### src/rtl/pipeline_ctrl_pkg.sv
// pipeline_ctrl_pkg
// Shared definitions for the pipeline stall/flush controller:
//   - FSM state encoding and writeback-select encodings
//   - pipeline depth used for the post-reset clear
//   - instruction field positions for rd/rs1/rs2
//   - control-vector type plus the hazard and RUN-decision helpers
package pipeline_ctrl_pkg;

  typedef enum logic [1:0] {
    INIT     = 2'd0,
    RUN      = 2'd1,
    MEM_WAIT = 2'd2
  } state_e;

  localparam logic [1:0] WB_MEM = 2'd0;
  localparam logic [1:0] WB_ALU = 2'd1;
  localparam logic [1:0] WB_PC4 = 2'd2;

  localparam int PIPE_DEPTH = 4;

  localparam int REG_W   = 5;
  localparam int RD_LSB  = 7;
  localparam int RS1_LSB = 15;
  localparam int RS2_LSB = 20;

  // One bit per pipeline-register strobe, enables first then flushes.
  typedef struct packed {
    logic en_pc;
    logic en_if_id;
    logic en_id_ex;
    logic en_ex_mem;
    logic en_mem_wb;
    logic flush_if_id;
    logic flush_id_ex;
    logic flush_ex_mem;
    logic flush_mem_wb;
  } ctrl_t;

  localparam ctrl_t CTRL_INIT = 9'b00000_1111;  // bubble every register
  localparam ctrl_t CTRL_HOLD = 9'b00000_0000;  // freeze everything
  localparam ctrl_t CTRL_RUN  = 9'b11111_0000;  // free flow

  // Load in EX whose destination feeds either source of the ID instruction.
  // Both source fields are compared regardless of opcode (conservative).
  function automatic logic is_load_use(input logic [31:0] instr_id,
                                       input logic [31:0] instr_ex,
                                       input logic        regwen_ex,
                                       input logic [1:0]  wbsel_ex);
    logic [REG_W-1:0] rd;
    logic [REG_W-1:0] rs1;
    logic [REG_W-1:0] rs2;
    rd  = instr_ex[RD_LSB  +: REG_W];
    rs1 = instr_id[RS1_LSB +: REG_W];
    rs2 = instr_id[RS2_LSB +: REG_W];
    return regwen_ex && (wbsel_ex == WB_MEM) && (rd != 5'd0) &&
           ((rd == rs1) || (rd == rs2));
  endfunction

  // Control vector when no memory stall applies; a taken branch wins over
  // load-use because the dependent instruction is squashed anyway.
  function automatic ctrl_t run_decision(input logic pcsel, input logic load_use);
    ctrl_t c;
    c = CTRL_RUN;
    if (pcsel) begin
      c.flush_if_id = 1'b1;
      c.flush_id_ex = 1'b1;
    end else if (load_use) begin
      c.en_pc       = 1'b0;
      c.en_if_id    = 1'b0;
      c.flush_id_ex = 1'b1;
    end else begin
      c = CTRL_RUN;
    end
    return c;
  endfunction

endpackage

### src/rtl/pipeline_ctrl_sat_counter.sv
// sat_counter
// Saturating up-counter with synchronous clear.
//   clk_i    in   clock, rising edge
//   clear_i  in   synchronous clear (wins over inc_i)
//   inc_i    in   count by one unless already all-ones
//   cnt_o    out  current count
module sat_counter #(
  parameter int W = 32
) (
  input  logic         clk_i,
  input  logic         clear_i,
  input  logic         inc_i,
  output logic [W-1:0] cnt_o
);

  logic [W-1:0] cnt_q;
  logic [W-1:0] cnt_d;

  // Next count: clear, saturating increment, or hold
  always_comb begin
    cnt_d = cnt_q;
    if (clear_i) begin
      cnt_d = {W{1'b0}};
    end else if (inc_i && (cnt_q != {W{1'b1}})) begin
      cnt_d = cnt_q + W'(1);
    end else begin
      cnt_d = cnt_q;
    end
  end

  // Count register
  always_ff @(posedge clk_i) begin
    cnt_q <= cnt_d;
  end

  assign cnt_o = cnt_q;

endmodule

### src/rtl/pipeline_ctrl.sv
// pipeline_ctrl
// Stall/flush controller for the five-stage pipeline. Clears the pipeline
// for PIPE_DEPTH cycles after reset, then resolves memory waits, taken
// branches and load-use hazards into per-register enable/flush strobes.
//   clk_i, rst_ni                      clock, synchronous active-low reset
//   instr_ID, instr_EX                 instructions in decode / execute
//   RegWEn_EX, WBSel_EX, PCSel_EX      EX-stage control (load detect, branch)
//   mem_req_MEM, mem_ready_i           data-memory handshake
//   en_* / flush_*                     register strobes (combinational, Mealy)
//   mem_err_o                          sticky memory-timeout flag
//   stall_cnt_o, flush_cnt_o           saturating performance counters
//   state_o                            current FSM state
module pipeline_ctrl
  import pipeline_ctrl_pkg::*;
#(
  parameter int MEM_TIMEOUT = 255,
  parameter int CNT_W       = 32
) (
  input  logic             clk_i,
  input  logic             rst_ni,
  input  logic [31:0]      instr_ID,
  input  logic [31:0]      instr_EX,
  input  logic             RegWEn_EX,
  input  logic [1:0]       WBSel_EX,
  input  logic             PCSel_EX,
  input  logic             mem_req_MEM,
  input  logic             mem_ready_i,
  output logic             en_PC,
  output logic             en_IF_ID,
  output logic             en_ID_EX,
  output logic             en_EX_MEM,
  output logic             en_MEM_WB,
  output logic             flush_IF_ID,
  output logic             flush_ID_EX,
  output logic             flush_EX_MEM,
  output logic             flush_MEM_WB,
  output logic             mem_err_o,
  output logic [CNT_W-1:0] stall_cnt_o,
  output logic [CNT_W-1:0] flush_cnt_o,
  output logic [1:0]       state_o
);

  localparam int WAIT_W = $clog2(MEM_TIMEOUT + 1);
  localparam logic [WAIT_W-1:0] WAIT_MAX  = WAIT_W'(MEM_TIMEOUT);
  localparam logic [WAIT_W-1:0] WAIT_ONE  = WAIT_W'(1);
  localparam logic [1:0]        INIT_LAST = 2'(PIPE_DEPTH - 1);

  state_e            state_q,    state_d;
  logic [1:0]        init_cnt_q, init_cnt_d;
  logic [WAIT_W-1:0] wait_cnt_q, wait_cnt_d;
  logic              mem_err_q,  mem_err_d;

  ctrl_t ctrl_fsm_s;
  ctrl_t ctrl_s;
  logic  load_use_s;
  logic  branch_s;
  logic  stall_inc_s;
  logic  flush_inc_s;

  // Instruction bits outside the register fields are not needed here.
  logic unused_s;
  assign unused_s = ^{instr_ID[31:25], instr_ID[14:0], instr_EX[31:12],
                      instr_EX[6:0], WB_ALU, WB_PC4};

  assign load_use_s = is_load_use(instr_ID, instr_EX, RegWEn_EX, WBSel_EX);

  // FSM next state, sequencing counters and raw control decision
  always_comb begin
    state_d    = state_q;
    init_cnt_d = init_cnt_q;
    wait_cnt_d = wait_cnt_q;
    mem_err_d  = mem_err_q;
    ctrl_fsm_s = CTRL_INIT;
    branch_s   = 1'b0;
    case (state_q)
      INIT: begin
        ctrl_fsm_s = CTRL_INIT;
        if (init_cnt_q == INIT_LAST) begin
          state_d    = RUN;
          init_cnt_d = 2'd0;
        end else begin
          init_cnt_d = init_cnt_q + 2'd1;
        end
      end
      RUN: begin
        if (mem_req_MEM && !mem_ready_i) begin
          // The request cycle itself is the first stall cycle.
          ctrl_fsm_s = CTRL_HOLD;
          state_d    = MEM_WAIT;
          wait_cnt_d = WAIT_ONE;
        end else begin
          ctrl_fsm_s = run_decision(PCSel_EX, load_use_s);
          branch_s   = PCSel_EX;
        end
      end
      MEM_WAIT: begin
        if (!mem_ready_i && (wait_cnt_q < WAIT_MAX)) begin
          ctrl_fsm_s = CTRL_HOLD;
          wait_cnt_d = wait_cnt_q + WAIT_ONE;
        end else begin
          // Ready or timed out: apply whatever hazard was held during the wait.
          ctrl_fsm_s = run_decision(PCSel_EX, load_use_s);
          branch_s   = PCSel_EX;
          state_d    = RUN;
          mem_err_d  = mem_err_q | ~mem_ready_i;
        end
      end
      default: begin
        ctrl_fsm_s = CTRL_INIT;
        state_d    = INIT;
        init_cnt_d = 2'd0;
      end
    endcase
  end

  // Reset low forces the clearing pattern regardless of the stored state.
  assign ctrl_s      = rst_ni ? ctrl_fsm_s : CTRL_INIT;
  assign stall_inc_s = rst_ni && (state_q != INIT) && !ctrl_s.en_pc;
  assign flush_inc_s = rst_ni && branch_s;

  // FSM state, init/wait counters and sticky timeout flag
  always_ff @(posedge clk_i) begin
    if (!rst_ni) begin
      state_q    <= INIT;
      init_cnt_q <= 2'd0;
      wait_cnt_q <= {WAIT_W{1'b0}};
      mem_err_q  <= 1'b0;
    end else begin
      state_q    <= state_d;
      init_cnt_q <= init_cnt_d;
      wait_cnt_q <= wait_cnt_d;
      mem_err_q  <= mem_err_d;
    end
  end

  sat_counter #(.W(CNT_W)) u_stall_cnt (
    .clk_i   (clk_i),
    .clear_i (~rst_ni),
    .inc_i   (stall_inc_s),
    .cnt_o   (stall_cnt_o)
  );

  sat_counter #(.W(CNT_W)) u_flush_cnt (
    .clk_i   (clk_i),
    .clear_i (~rst_ni),
    .inc_i   (flush_inc_s),
    .cnt_o   (flush_cnt_o)
  );

  assign en_PC        = ctrl_s.en_pc;
  assign en_IF_ID     = ctrl_s.en_if_id;
  assign en_ID_EX     = ctrl_s.en_id_ex;
  assign en_EX_MEM    = ctrl_s.en_ex_mem;
  assign en_MEM_WB    = ctrl_s.en_mem_wb;
  assign flush_IF_ID  = ctrl_s.flush_if_id;
  assign flush_ID_EX  = ctrl_s.flush_id_ex;
  assign flush_EX_MEM = ctrl_s.flush_ex_mem;
  assign flush_MEM_WB = ctrl_s.flush_mem_wb;
  assign mem_err_o    = mem_err_q;
  assign state_o      = rst_ni ? state_q : INIT;

endmodule

### config.mk
export PLATFORM = ihp-sg13g2
export DESIGN_NAME = pipeline_ctrl
export DESIGN_NICKNAME = d
export VERILOG_FILES = /design/src/rtl/pipeline_ctrl_pkg.sv /design/src/rtl/pipeline_ctrl_sat_counter.sv /design/src/rtl/pipeline_ctrl.sv
export SDC_FILE = /design/constraint.sdc
export NUM_CORES = 1
export LEC_CHECK = 0
export BUFFER_PORTS_ARGS = -buffer_cell sg13g2_buf_4
export CAP_MARGIN = 20
export CORE_AREA = 25 25 152 155
export DETAILED_ROUTE_END_ITERATION = 16
export DIE_AREA = 0 0 177 180
export GPL_TIMING_DRIVEN = 0
export PLACE_DENSITY = 0.82
export SKIP_CTS_REPAIR_TIMING = 1
export SKIP_LAST_GASP = 1
export SYNTH_ARGS = -nofsm -noshare
export SYNTH_HDL_FRONTEND = slang
export SYNTH_SLANG_ARGS = --single-unit
### constraint.sdc
create_clock -name clk_i -period 1.7 [get_ports clk_i]
set_input_delay 0.17 -clock clk_i [delete_from_list [all_inputs] [get_ports clk_i]]
set_output_delay 0.17 -clock clk_i [all_outputs]
set_load 0.01 [all_outputs]
### ihp-sg13g2_excerpts/config.mk
# From ihp-sg13g2/config.mk (excerpt)
# A value set with ?= is a default, which the design's own settings replace.
export DONT_USE_CELLS += \
sg13g2_lgcp_1 \
sg13g2_sighold \
sg13g2_slgcp_1 \
sg13g2_dfrbp_2
export CORE_MARGIN ?= 17.5
export PLACE_DENSITY ?= 0.65
export MIN_ROUTING_LAYER    ?= Metal2
export MAX_ROUTING_LAYER    ?= Metal5
### ihp-sg13g2_excerpts/tech.lef
# From ihp-sg13g2/lef/sg13g2_tech.lef (excerpt)
LAYER Metal2
  TYPE ROUTING ;
  DIRECTION VERTICAL ;
  PITCH 0.48 ;
  WIDTH 0.20 ;
END Metal2
LAYER Metal3
  TYPE ROUTING ;
  DIRECTION HORIZONTAL ;
  PITCH 0.42 ;
  WIDTH 0.20 ;
END Metal3
LAYER Metal4
  TYPE ROUTING ;
  DIRECTION VERTICAL ;
  PITCH 0.48 ;
  WIDTH 0.20 ;
END Metal4
LAYER Metal5
  TYPE ROUTING ;
  DIRECTION HORIZONTAL ;
  PITCH 0.42 ;
  WIDTH 0.20 ;
END Metal5
# From ihp-sg13g2/lef/sg13g2_stdcell.lef (excerpt)
SITE CoreSite
  CLASS CORE ;
  SIZE 0.48 BY 3.78 ;
END CoreSite
### ihp-sg13g2_excerpts/setRC.tcl
# From ihp-sg13g2/setRC.tcl (excerpt)
# kohm/um and pF/um, for estimates until the routed wires are extracted.
set_layer_rc -layer Metal2 -resistance 2.53519E-03 -capacitance 1.69121E-04
set_layer_rc -layer Metal3 -resistance 1.54329E-03 -capacitance 1.82832E-04
set_layer_rc -layer Metal4 -resistance 6.31424E-04 -capacitance 1.66454E-04
set_layer_rc -layer Metal5 -resistance 6.84051E-04 -capacitance 8.57431E-05
set_wire_rc -signal -resistance 2.07259E-03 -capacitance 1.73072E-04
set_wire_rc -clock -resistance 2.48603E-03 -capacitance 1.44812E-04
### ihp-sg13g2_excerpts/cells.lib
/* Parts of the Liberty data used for synthesis and timing (excerpt, values as in the source).
   Cells: for some kinds of gate, the type with the most instances after synthesis (run 1). Some
   cells of the worst setup path after synthesis (run 1) are included. Delay tables are given for
   some arcs of that path. The other tables are samples, cut to their first index points. Other
   cells, attributes and tables are omitted. */
/* ihp-sg13g2/lib/sg13g2_stdcell_typ_1p20V_25C.lib */
library (sg13g2_stdcell_typ_1p20V_25C) {
  delay_model : table_lookup;
  capacitive_load_unit (1,pf);
  leakage_power_unit : "1pW";
  time_unit : "1ns";
  voltage_unit : "1V";
  nom_temperature : 25;
  nom_voltage : 1.2;
  operating_conditions (sg13g2_stdcell_typ_1p20V_25C) {
    process : 1;
    temperature : 25;
    voltage : 1.2;
  }
  lu_table_template (TIMING_DELAY_7x7ds1) {
    variable_1 : input_net_transition;
    variable_2 : total_output_net_capacitance;
  }
  power_lut_template (passive_POWER_7x1ds1) {
    variable_1 : input_transition_time;
  }
  cell (sg13g2_and2_1) {
    area : 9.072;
    cell_leakage_power : 137.61;
    pin (X) {
      direction : "output";
      function : "(A*B)";
      max_capacitance : 0.3;
    }
    pin (A) {
      direction : "input";
      capacitance : 0.00254256;
    }
    pin (B) {
      direction : "input";
      capacitance : 0.00253612;
    }
  }
  cell (sg13g2_and4_2) {
    area : 16.3296;
    pin (X) {
      direction : "output";
      function : "(A*B*C*D)";
      max_capacitance : 0.6;
      timing () {
        related_pin : "D";
        timing_sense : positive_unate;
        timing_type : combinational;
        cell_rise (TIMING_DELAY_7x7ds1) {
          index_1 ("0.0186, 0.0966, 0.174, 0.3294, 0.6408, 1.263, 2.5074");
          index_2 ("0.001, 0.0468, 0.078, 0.1296, 0.216, 0.36, 0.6");
          values ( \
            "0.16799, 0.266941, 0.314442, 0.387928, 0.509749, 0.708489, 1.0411", \
            "0.1966, 0.295924, 0.343739, 0.417784, 0.538429, 0.738523, 1.07079", \
            "0.218312, 0.318436, 0.366087, 0.440165, 0.56105, 0.760889, 1.09361", \
            "0.252832, 0.35552, 0.403629, 0.478143, 0.599036, 0.798832, 1.13134", \
            "0.306838, 0.415002, 0.4644, 0.538597, 0.659594, 0.859599, 1.19227", \
            "0.383453, 0.502926, 0.553567, 0.629666, 0.751062, 0.950741, 1.28347", \
            "0.485595, 0.62629, 0.683185, 0.76286, 0.88849, 1.08699, 1.41888" \
          );
        }
      }
    }
    pin (A) {
      direction : "input";
      capacitance : 0.00237367;
    }
    pin (B) {
      direction : "input";
      capacitance : 0.00249258;
    }
    pin (C) {
      direction : "input";
      capacitance : 0.00249039;
    }
    pin (D) {
      direction : "input";
      capacitance : 0.0024971;
    }
  }
  cell (sg13g2_dfrbpq_1) {
    area : 48.9888;
    cell_leakage_power : 510.516;
    pin (Q) {
      direction : "output";
      function : "IQ";
      max_capacitance : 0.3;
      timing () {
        related_pin : "CLK";
        timing_sense : non_unate;
        timing_type : rising_edge;
        cell_rise (TIMING_DELAY_7x7ds1) {
          index_1 ("0.0186, 0.0966, 0.174, 0.3294, 0.6408, 1.263, 2.5074");
          index_2 ("0.001, 0.0234, 0.039, 0.0648, 0.108, 0.18, 0.3");
          values ( \
            "0.156312, 0.221556, 0.264872, 0.336742, 0.456284, 0.655461, 0.98727", \
            "0.193883, 0.259702, 0.303134, 0.374646, 0.494267, 0.693571, 1.02603", \
            "0.219552, 0.28525, 0.328671, 0.400172, 0.519756, 0.718981, 1.05283", \
            "0.258003, 0.323679, 0.367198, 0.438686, 0.558207, 0.75734, 1.0894", \
            "0.313349, 0.378983, 0.422406, 0.494019, 0.613563, 0.812697, 1.14462", \
            "0.389671, 0.455303, 0.498808, 0.570266, 0.689911, 0.889149, 1.22102", \
            "0.492522, 0.55849, 0.601935, 0.673454, 0.793027, 0.992345, 1.32417" \
          );
        }
      }
    }
    pin (CLK) {
      direction : "input";
      capacitance : 0.00276968;
      internal_power () {
        rise_power (passive_POWER_7x1ds1) {
          index_1 ("0.0186, 0.0966");
          values ( \
            "0.0110468, 0.0106605" \
          );
        }
      }
    }
    pin (D) {
      direction : "input";
      capacitance : 0.00141962;
    }
    pin (RESET_B) {
      direction : "input";
      capacitance : 0.00508666;
    }
    ff (IQ,IQN) {
      clear : "RESET_B'";
      clocked_on : "CLK";
      next_state : "D";
    }
  }
  cell (sg13g2_nand3_1) {
    area : 9.072;
    cell_leakage_power : 87.1848;
    pin (Y) {
      direction : "output";
      function : "!(A*B*C)";
      max_capacitance : 0.3;
    }
    pin (A) {
      direction : "input";
      capacitance : 0.00287977;
    }
    pin (B) {
      direction : "input";
      capacitance : 0.00300949;
    }
    pin (C) {
      direction : "input";
      capacitance : 0.00297917;
    }
  }
  cell (sg13g2_nor2_1) {
    area : 7.2576;
    cell_leakage_power : 82.9235;
    pin (Y) {
      direction : "output";
      function : "!(A+B)";
      max_capacitance : 0.3;
    }
    pin (A) {
      direction : "input";
      capacitance : 0.00304068;
    }
    pin (B) {
      direction : "input";
      capacitance : 0.00291906;
    }
  }
}
# Cells and area after synthesis (run 1), for the excerpt's cell types
[synth_cells_by_type]
columns = ["cell", "n", "area_um2"]
rows = [
  ["dfrbpq_1", 77, 3772.1],
  ["nor2_1", 67, 486.3],
  ["nand3_1", 36, 326.6],
  ["and2_1", 31, 281.2],
  ["and4_2", 1, 16.3],
  ["other types (30)", 342, 3679.4],
  ["total", 554, 8561.9],
]

# Cell delays on the worst setup path before layout (run 1)
# No wires, ideal clock.
[synth_path_start]
path_kind = "flip-flop to flip-flop"
launch_clk_at_ns = 0.0000
[synth_path_arcs]
columns = ["cell", "pins", "edge_in_out", "input_transition_ns", "load_pF", "cell_delay_ns", "out_arrival_ns"]
rows = [
  ["dfrbpq_1", "CLK->Q", "rise->rise", 0.0000, 0.0217, 0.2076, 0.2076],
  ["nand4_1", "C->Y", "rise->fall", 0.0966, 0.0168, 0.2338, 0.4413],
  ["nor4_2", "A->Y", "fall->rise", 0.2209, 0.0086, 0.2069, 0.6482],
  ["and4_2", "D->X", "rise->rise", 0.1424, 0.0088, 0.2264, 0.8746],
  ["and4_1", "D->X", "rise->rise", 0.0538, 0.0087, 0.1808, 1.0555],
  ["buf_8", "A->X", "rise->rise", 0.0630, 0.0210, 0.0853, 1.1408],
  ["and4_1", "D->X", "rise->rise", 0.0260, 0.0058, 0.1599, 1.3007],
  ["nor3_2", "B->Y", "rise->fall", 0.0506, 0.0014, 0.0376, 1.3383],
]
[synth_path_end]
arrival_ns = 1.3383
t_required_ns = 1.5809
slack_ns = 0.2425

==> results of run 1 <==
==> synthesized netlist by cell type (3+ instances only) <==
library cell and count:
a21o_1 13, a21oi_1 20, a22oi_1 6, and2_1 31
and3_1 4, and4_1 18, buf_1 20, buf_2 13
buf_4 6, buf_8 4, dfrbpq_1 77, inv_1 31
mux2_1 20, nand2_1 31, nand2b_1 5, nand3_1 36
nand4_1 23, nor2_1 67, nor2b_1 10, nor3_1 28
nor4_1 13, nor4_2 3, o21ai_1 23, or2_1 4
xnor2_1 25, xor2_1 11
==> routing by layer <==
metal / wire length, um / vias up / global-route usage
Metal5: 42 / - / 0
Metal2: 10700 / 2000 / 0.220
Metal3: 7920 / 202 / 0.115
Metal4: 1380 / 8 / 0.00275
Metal1: - / 2377 / -
==> tightest hold or removal path, stage by stage <==
cell	delay (ns)
buf_4	0.08
nor2_1	0.05
a21oi_1	0.08
nor2_1	0.03
==> through the flow <==
stage                     power (W)  utilization  TNS (ns)
final                       0.00499        0.715    -0.188
after global routing        0.00520        0.715     -1.29
after CTS                   0.00477        0.686     -5.90
after detailed placement    0.00358        0.661     -3.92
after global placement      0.00351        0.649         0
after floorplan             0.00319            -         0
==> path summary, 6_finish.rpt <==
check	startpoint	to	slack (ns)	cells after the start
worst max register to register	u_stall_cnt.cnt_o[10]	u_stall_cnt.cnt_o[16]	0.03	9
worst min-delay path	mem_ready_i	mem_err_o	0.12	4
worst max-delay path	wait_cnt_q[0]	en_PC	-0.11	12
worst min register to register	mem_err_o	mem_err_o	0.29	2
==> power groups by stage <==
| stage | clock (W) | sequential, W | combinational (W) |
|---|---|---|---|
| 3_5_place_dp | 0 | 0.00262 | 0.000960 |
| 2_1_floorplan | 0 | 0.00261 | 0.000585 |
| 4_1_cts | 0.00122 | 0.00259 | 0.000966 |
| 6_report | 0.00119 | 0.00261 | 0.00119 |
| 5_1_grt | 0.00130 | 0.00261 | 0.00129 |
| 3_3_place_gp | 0 | 0.00261 | 0.000893 |
==> flip-flops by register name (all words and copies together), names as in the netlist <==
signal             count
mem_err_o              1
state_q                2
init_cnt_q             2
u_flush_cnt.cnt_o     32
wait_cnt_q             8
u_stall_cnt.cnt_o     32
==> layout make-up <==
cell class / instances / area share
plain buffers: 40 / 0.0380
clock buffers: 17 / 0.0338
clock inverters: 3 / 0.00141
inverters: 32 / 0.0163
multi-input cells: 401 / 0.366
flip-flops and latches: 77 / 0.327
tie cells: 77 / 0.0482
repair buffers: 149 / 0.170
==> logic make-up (layout without fill, tap and decap cells) <==
group	after synthesis	after routing	synth area share
AOI/OAI and AO/OA	64	64	0.0758
xor gates and xnor gates	36	36	0.0610
buffers and inverters	75	241	0.0725
DFF	77	77	0.441
muxes	20	20	0.0424
other	1	77	0.000848
and+or+nand+nor	281	281	0.307
==> summary.md, run 1 <==
| Metric | Value |
|---|---|
| Pin count of the biggest net entering global routing | `17` |
| # setup viols final | `3` |
| WP buf/inv | `8` |
| Crit path DAT | `around 1.6 ns` |
| Initial antenna violation count | `0` |
| Commonest cells after routing, fill and taps aside | `buf_4 (112), tiehi (77), dfrbpq_1 (69)` |
| Worst Setup Start Kind | `flip-flop` |
| Reg area | `3790 um2` |
| Die area | `between 30000 and 40000 um2` |
| Int Pwr | `0.00385 W` |
| Fill cells | `between 700 and 800` |
| Required time worst endpoint | `about 1.5 ns` |
| Routed WL | `about 20000 um` |
| Detailed Routing Iterations Pass 1 | `4` |
| Area leader, netlist | `dfrbpq_1` |
| Sequential share of the synthesized area | `0.441` |
| # DRC | `0` |
| Slew headroom | `0.847` |
| Final setup margin | `-0.113 ns` |
| Final ANT Viol Nets | `0` |
| Net Sw Power | `roughly 0.0011 W` |
| Placed insts | `around 750` |
| Tcrit/Tclk final | `1.07` |
| Total CTS buffers | `17` |
| Sw frac | `0.227` |
| Max clock buf depth | `2` |
| Crit-path most repeated cell | `buf_8` |
| Post-route cell area | `approximately 12000 um2` |
| Synth area leaders | `dfrbpq_1 (44%), nor2_1 (5.7%), mux2_1 (4.2%)` |
| Leakage | `about 370 nW` |
| GP Congestion | `approximately 0.57` |
| Worst-path clk slew | `~0.040 ns` |
| Starting density of the core | `0.528` |
| Synth Area per Inst | `15.5 um2` |
| Crit Path Class | `flip-flop to output port` |
| Reg power frac | `0.523` |
| Vias/cell | `between 5 and 6` |
| Area after DPL | `approximately 11000 um2` |
| Min cycle time layout | `approximately 1.8 ns` |
| Nets | `between 800 and 900` |
| Largest stage delay, worst path | `0.21 ns` |
| Hold Crit Class | `primary input to flip-flop` |
| Worst clock skew | `between 0.01 and 0.015 ns` |
| Via count | `around 4.6k` |
| First-pass GRT wire length | `30100 um` |
| Pwr dens | `between 400 and 500 nW/um2` |
| Top-area cell type share of the netlist area | `0.441` |
| CTS Sinks | `slightly below 80` |
| HPWL Detailed | `approximately 15000 um` |
| Num ports | `148` |
| Max-fanout violation count | `1` |
| Initial detailed-routing violation count | `368` |
| GRT overflow | `0` |
| CP max stage cell | `dfrbpq_2` |
| Layout area overhead | `35.4%` |
| Seq cells post-synth | `77` |
| All-Layer GR Usage | `0.0817` |
| Worst path top cell family by delay | `buffers and inverters` |
| Well Taps | `0` |
| Row Count | `34` |
| Worst hold margin | `~0.12 ns` |
| Max Freq | `approximately 0.55 GHz` |
| Clock network fraction of total power | `0.239` |
| CTS tree | `built` |
| Logic pwr share | `0.238` |
| Commonest non-fill, non-tap cell in the layout | `buf_4` |
| Clock H-tree levels | `4` |
| IO buf count | `98` |
| Drt wl/cell | `around 25 um` |
| Endpoints failing hold | `0` |
| CTS root buf | `buf_4` |
| Cells along the critical path | `buf_16 > nand4_1 > o21ai_1 > buf_4 > and3_2 > o21ai_1 > buf_4 > buf_8 > buf_16 > inv_8 > buf_8 > buf_8` |
| Unrepaired setup endpoints after global routing | `true` |
| Vias in the first global route | `roughly 4.4k` |
| Final Slew Violations | `0` |
| Footprint of the multi-input gates | `~4200 um2` |
| Max-cap violations | `0` |
| Ys flop type | `dfrbpq_1` |
| Synth unique cells | `35` |
| Area of the core | `16200 um2` |
| Later-pin clock latency in the skew report | `approximately 0.34 ns` |
| Mapped Area | `8560 um2` |
| Ratio of cells with drive above 1 in the final layout | `0.229` |
| Ys Warns | `1` |
| Peak supply drop | `roughly 5.8 mV` |
| Critical Path Sink Type | `output port` |
| Setup WS pre-CTS | `-0.214 ns` |
| Tightest Pin Transition | `just under 0.4 ns` |
| Status | `complete, but fails checks` |
| DIE HEIGHT | `around 180 um` |
| Cells after synthesis | `between 500 and 600` |
| Die extent in x | `~180 um` |
| Failing checks | `max-fanout violations, negative setup slack` |
| Worst Path Max Fanout | `6` |
| Antenna diodes | `0` |
| Finished Layout Cells | `slightly below 800` |
(Power assumes the default switching activity.)
==> run 2, diff against run 1 <==
--- a/config.mk
+++ b/config.mk
@@ -7,11 +7,10 @@
 export LEC_CHECK = 0
 export BUFFER_PORTS_ARGS = -buffer_cell sg13g2_buf_4
 export CAP_MARGIN = 20
-export CORE_AREA = 25 25 152 155
+export CORE_AREA = 25 25 215 218
 export DETAILED_ROUTE_END_ITERATION = 16
-export DIE_AREA = 0 0 177 180
+export DIE_AREA = 0 0 240 243
 export GPL_TIMING_DRIVEN = 0
-export PLACE_DENSITY = 0.82
 export SKIP_CTS_REPAIR_TIMING = 1
 export SKIP_LAST_GASP = 1
 export SYNTH_ARGS = -nofsm -noshare
==> run 2 against run 1 <==
The flow still finishes with violations (max-fanout violations, negative setup slack). Fmax is 0.86% lower. Highest routed layer unchanged. Combinational power is 13% higher. Core utilization is 37 points lower. Critical path type is now flip-flop to flip-flop.
==> summary.md, run 2 (synthesized netlist as in run 1, its figures left out) <==
| Metric | Value |
|---|---|
| Power, Total | `roughly 0.006 W` |
| Die extent in x | `240 um` |
| Metal3 wire length | `about 9000 um` |
| Min cycle time layout | `approximately 1.8 ns` |
| GRT overflow | `0` |
| Layout area overhead | `42.2%` |
| Worst-path clk slew | `0.03 ns` |
| Crit-path most repeated cell | `buf_8` |
| Setup WS pre-CTS | `-0.360 ns` |
| Commonest non-fill, non-tap cell in the layout | `buf_4` |
| DIE HEIGHT | `between 200 and 250 um` |
| Worst clock skew | `a little under 0.006 ns` |
| Antenna diodes | `0` |
| Max-fanout violation count | `1` |
| CTS Sinks | `77` |
| Leakage | `approximately 1500 nW` |
| Setup TNS | `-1.72 ns` |
| Hold Crit Class | `primary input to flip-flop` |
| Detailed Routing Iterations Pass 1 | `6` |
| Max Freq | `0.547 GHz` |
| Final setup margin | `-0.129 ns` |
| All-Layer GR Usage | `0.0480` |
| Initial antenna violation count | `0` |
| Commonest cells after routing, fill and taps aside | `buf_4 (109), tiehi (77), dfrbpq_1 (74)` |
| Failing checks | `max-fanout violations, negative setup slack` |
| DRT Metal2 WL | `between 10000 and 15000 um` |
| # DRC | `0` |
| Die area | `approximately 60000 um2` |
| Status | `complete, but fails checks` |
| Worst Setup Start Kind | `flip-flop` |
| HPWL Detailed | `16500 um` |
| Total CTS buffers | `17` |
| Routed WL | `roughly 22000 um` |
| Max clock buf depth | `2` |
| Placed insts | `753` |
| Well Taps | `0` |
| Crit path DAT | `2.01 ns` |
| Slew headroom | `0.850` |
| Vias/cell | `~5.6` |
| Worst Path Max Fanout | `8` |
| Largest stage delay, worst path | `0.21 ns` |
| Critical Path Sink Type | `flip-flop` |
| Ratio of cells with drive above 1 in the final layout | `0.242` |
| Final ANT Viol Nets | `0` |
| CP max stage cell | `dfrbpq_2` |
| IO buf count | `between 90 and 100` |
| Endpoints failing hold | `0` |
| Pin count of the biggest net entering global routing | `17` |
| Later-pin clock latency in the skew report | `0.30 ns` |
| # setup viols final | `22` |
| GP Congestion | `roughly 0.5` |
| Clock H-tree levels | `4` |
| First-pass GRT wire length | `between 30000 and 40000 um` |
| Required time worst endpoint | `approximately 1.9 ns` |
| Fill cells | `approximately 2.3k` |
| Wire length on Metal4 | `575 um` |
| Pwr dens | `a little under 500 nW/um2` |
| Via count | `around 4.5k` |
| CTS root buf | `buf_8` |
| Finished Layout Cells | `between 700 and 800` |
| Max-cap violations | `0` |
| Crit Path Class | `flip-flop to flip-flop` |
| Starting density of the core | `0.240` |
| Peak supply drop | `roughly 7.4 mV` |
| Initial detailed-routing violation count | `roughly 190` |
| Cells along the critical path | `buf_16 > nand4_1 > o21ai_1 > buf_4 > and3_2 > o21ai_1 > buf_4 > buf_1 > buf_8 > buf_8 > buf_8 > buf_8 > buf_16 > nand4_1 > mux2_1` |
| Area of the core | `~36000 um2` |
| Nets | `between 800 and 900` |
| R2R Setup Slk | `-0.13 ns` |
| Unrepaired setup endpoints after global routing | `true` |
| Final Slew Violations | `0` |
| Drt wl/cell | `between 20 and 30 um` |
| Row Count | `50` |
| Vias in the first global route | `~4.5k` |
| Tightest Pin Transition | `about 0.38 ns` |
| Num ports | `between 100 and 150` |
| CTS tree | `built` |
| Max layer used | `Metal5` |
| Tcrit/Tclk final | `1.08` |
## run 2: cell count changes in the layout (fill, tap and decap cells not counted)
cell and delta:
nor3_2 +7, a21oi_2 +4, nor4_2 +1, buf_4 -3, dfrbpq_2 -5, buf_16 +18
a21oi_1 -4, buf_2 -1, nor3_1 -7, nor4_1 -1, dfrbpq_1 +5, buf_1 -3
buf_8 -10
## run 2: area by class of cell
type                            count  area, um2  share of cell area
Buffer                             39        468              0.0385
Inverter                           32        189              0.0155
Clock buffer                       17        749              0.0616
Clock inverter                      3       16.3             0.00134
Timing Repair Buffer              151       2090               0.172
Tie cell                           77        559              0.0459
Sequential cell                    77       3780               0.310
Multi-Input combinational cell    401       4320               0.355
## run 2: critical path, delay by kind of cell, from the launching register on
family | cells | cell delay, ns
buffers and inverters | 9 | 0.78
and+or+nand+nor | 3 | 0.33
AOI/OAI and AO/OA | 2 | 0.23
muxes | 1 | 0.16
DFF | 1 | 0.21
## run 2: worst paths after layout
path	from	to	depth (start not counted)
max reg2reg	wait_cnt_q[0]	u_stall_cnt.cnt_o[28]	15
min reg2reg	mem_err_o	mem_err_o	2
min	mem_ready_i	wait_cnt_q[1]	4
max	wait_cnt_q[0]	u_stall_cnt.cnt_o[28]	15
## run 2: report_power, final
group          switching (W)  internal (W)  total [W]
Combinational       0.000649      0.000700    0.00135
Clock               0.000614       0.00141    0.00203
Sequential         0.0000521       0.00256    0.00261
Total                0.00132       0.00467    0.00599
## run 2: metal layers
| layer | vias to the layer above | GRT usage |
|---|---|---|
| Metal2 | 2019 | 0.121 |
| Metal1 | 2373 | - |
| Metal3 | 83 | 0.0762 |
| Metal5 | - | 0 |
| Metal4 | 2 | 0 |
## run 2: through the flow
step                      area, um2  utilization  hold slack, ns
after floorplan                9110            -           0.266
after global placement        10500        0.295           0.285
after detailed placement      10700        0.300           0.289
after CTS                     11500        0.321           0.142
after global routing          12200        0.341           0.152
final                         12200        0.341           0.146
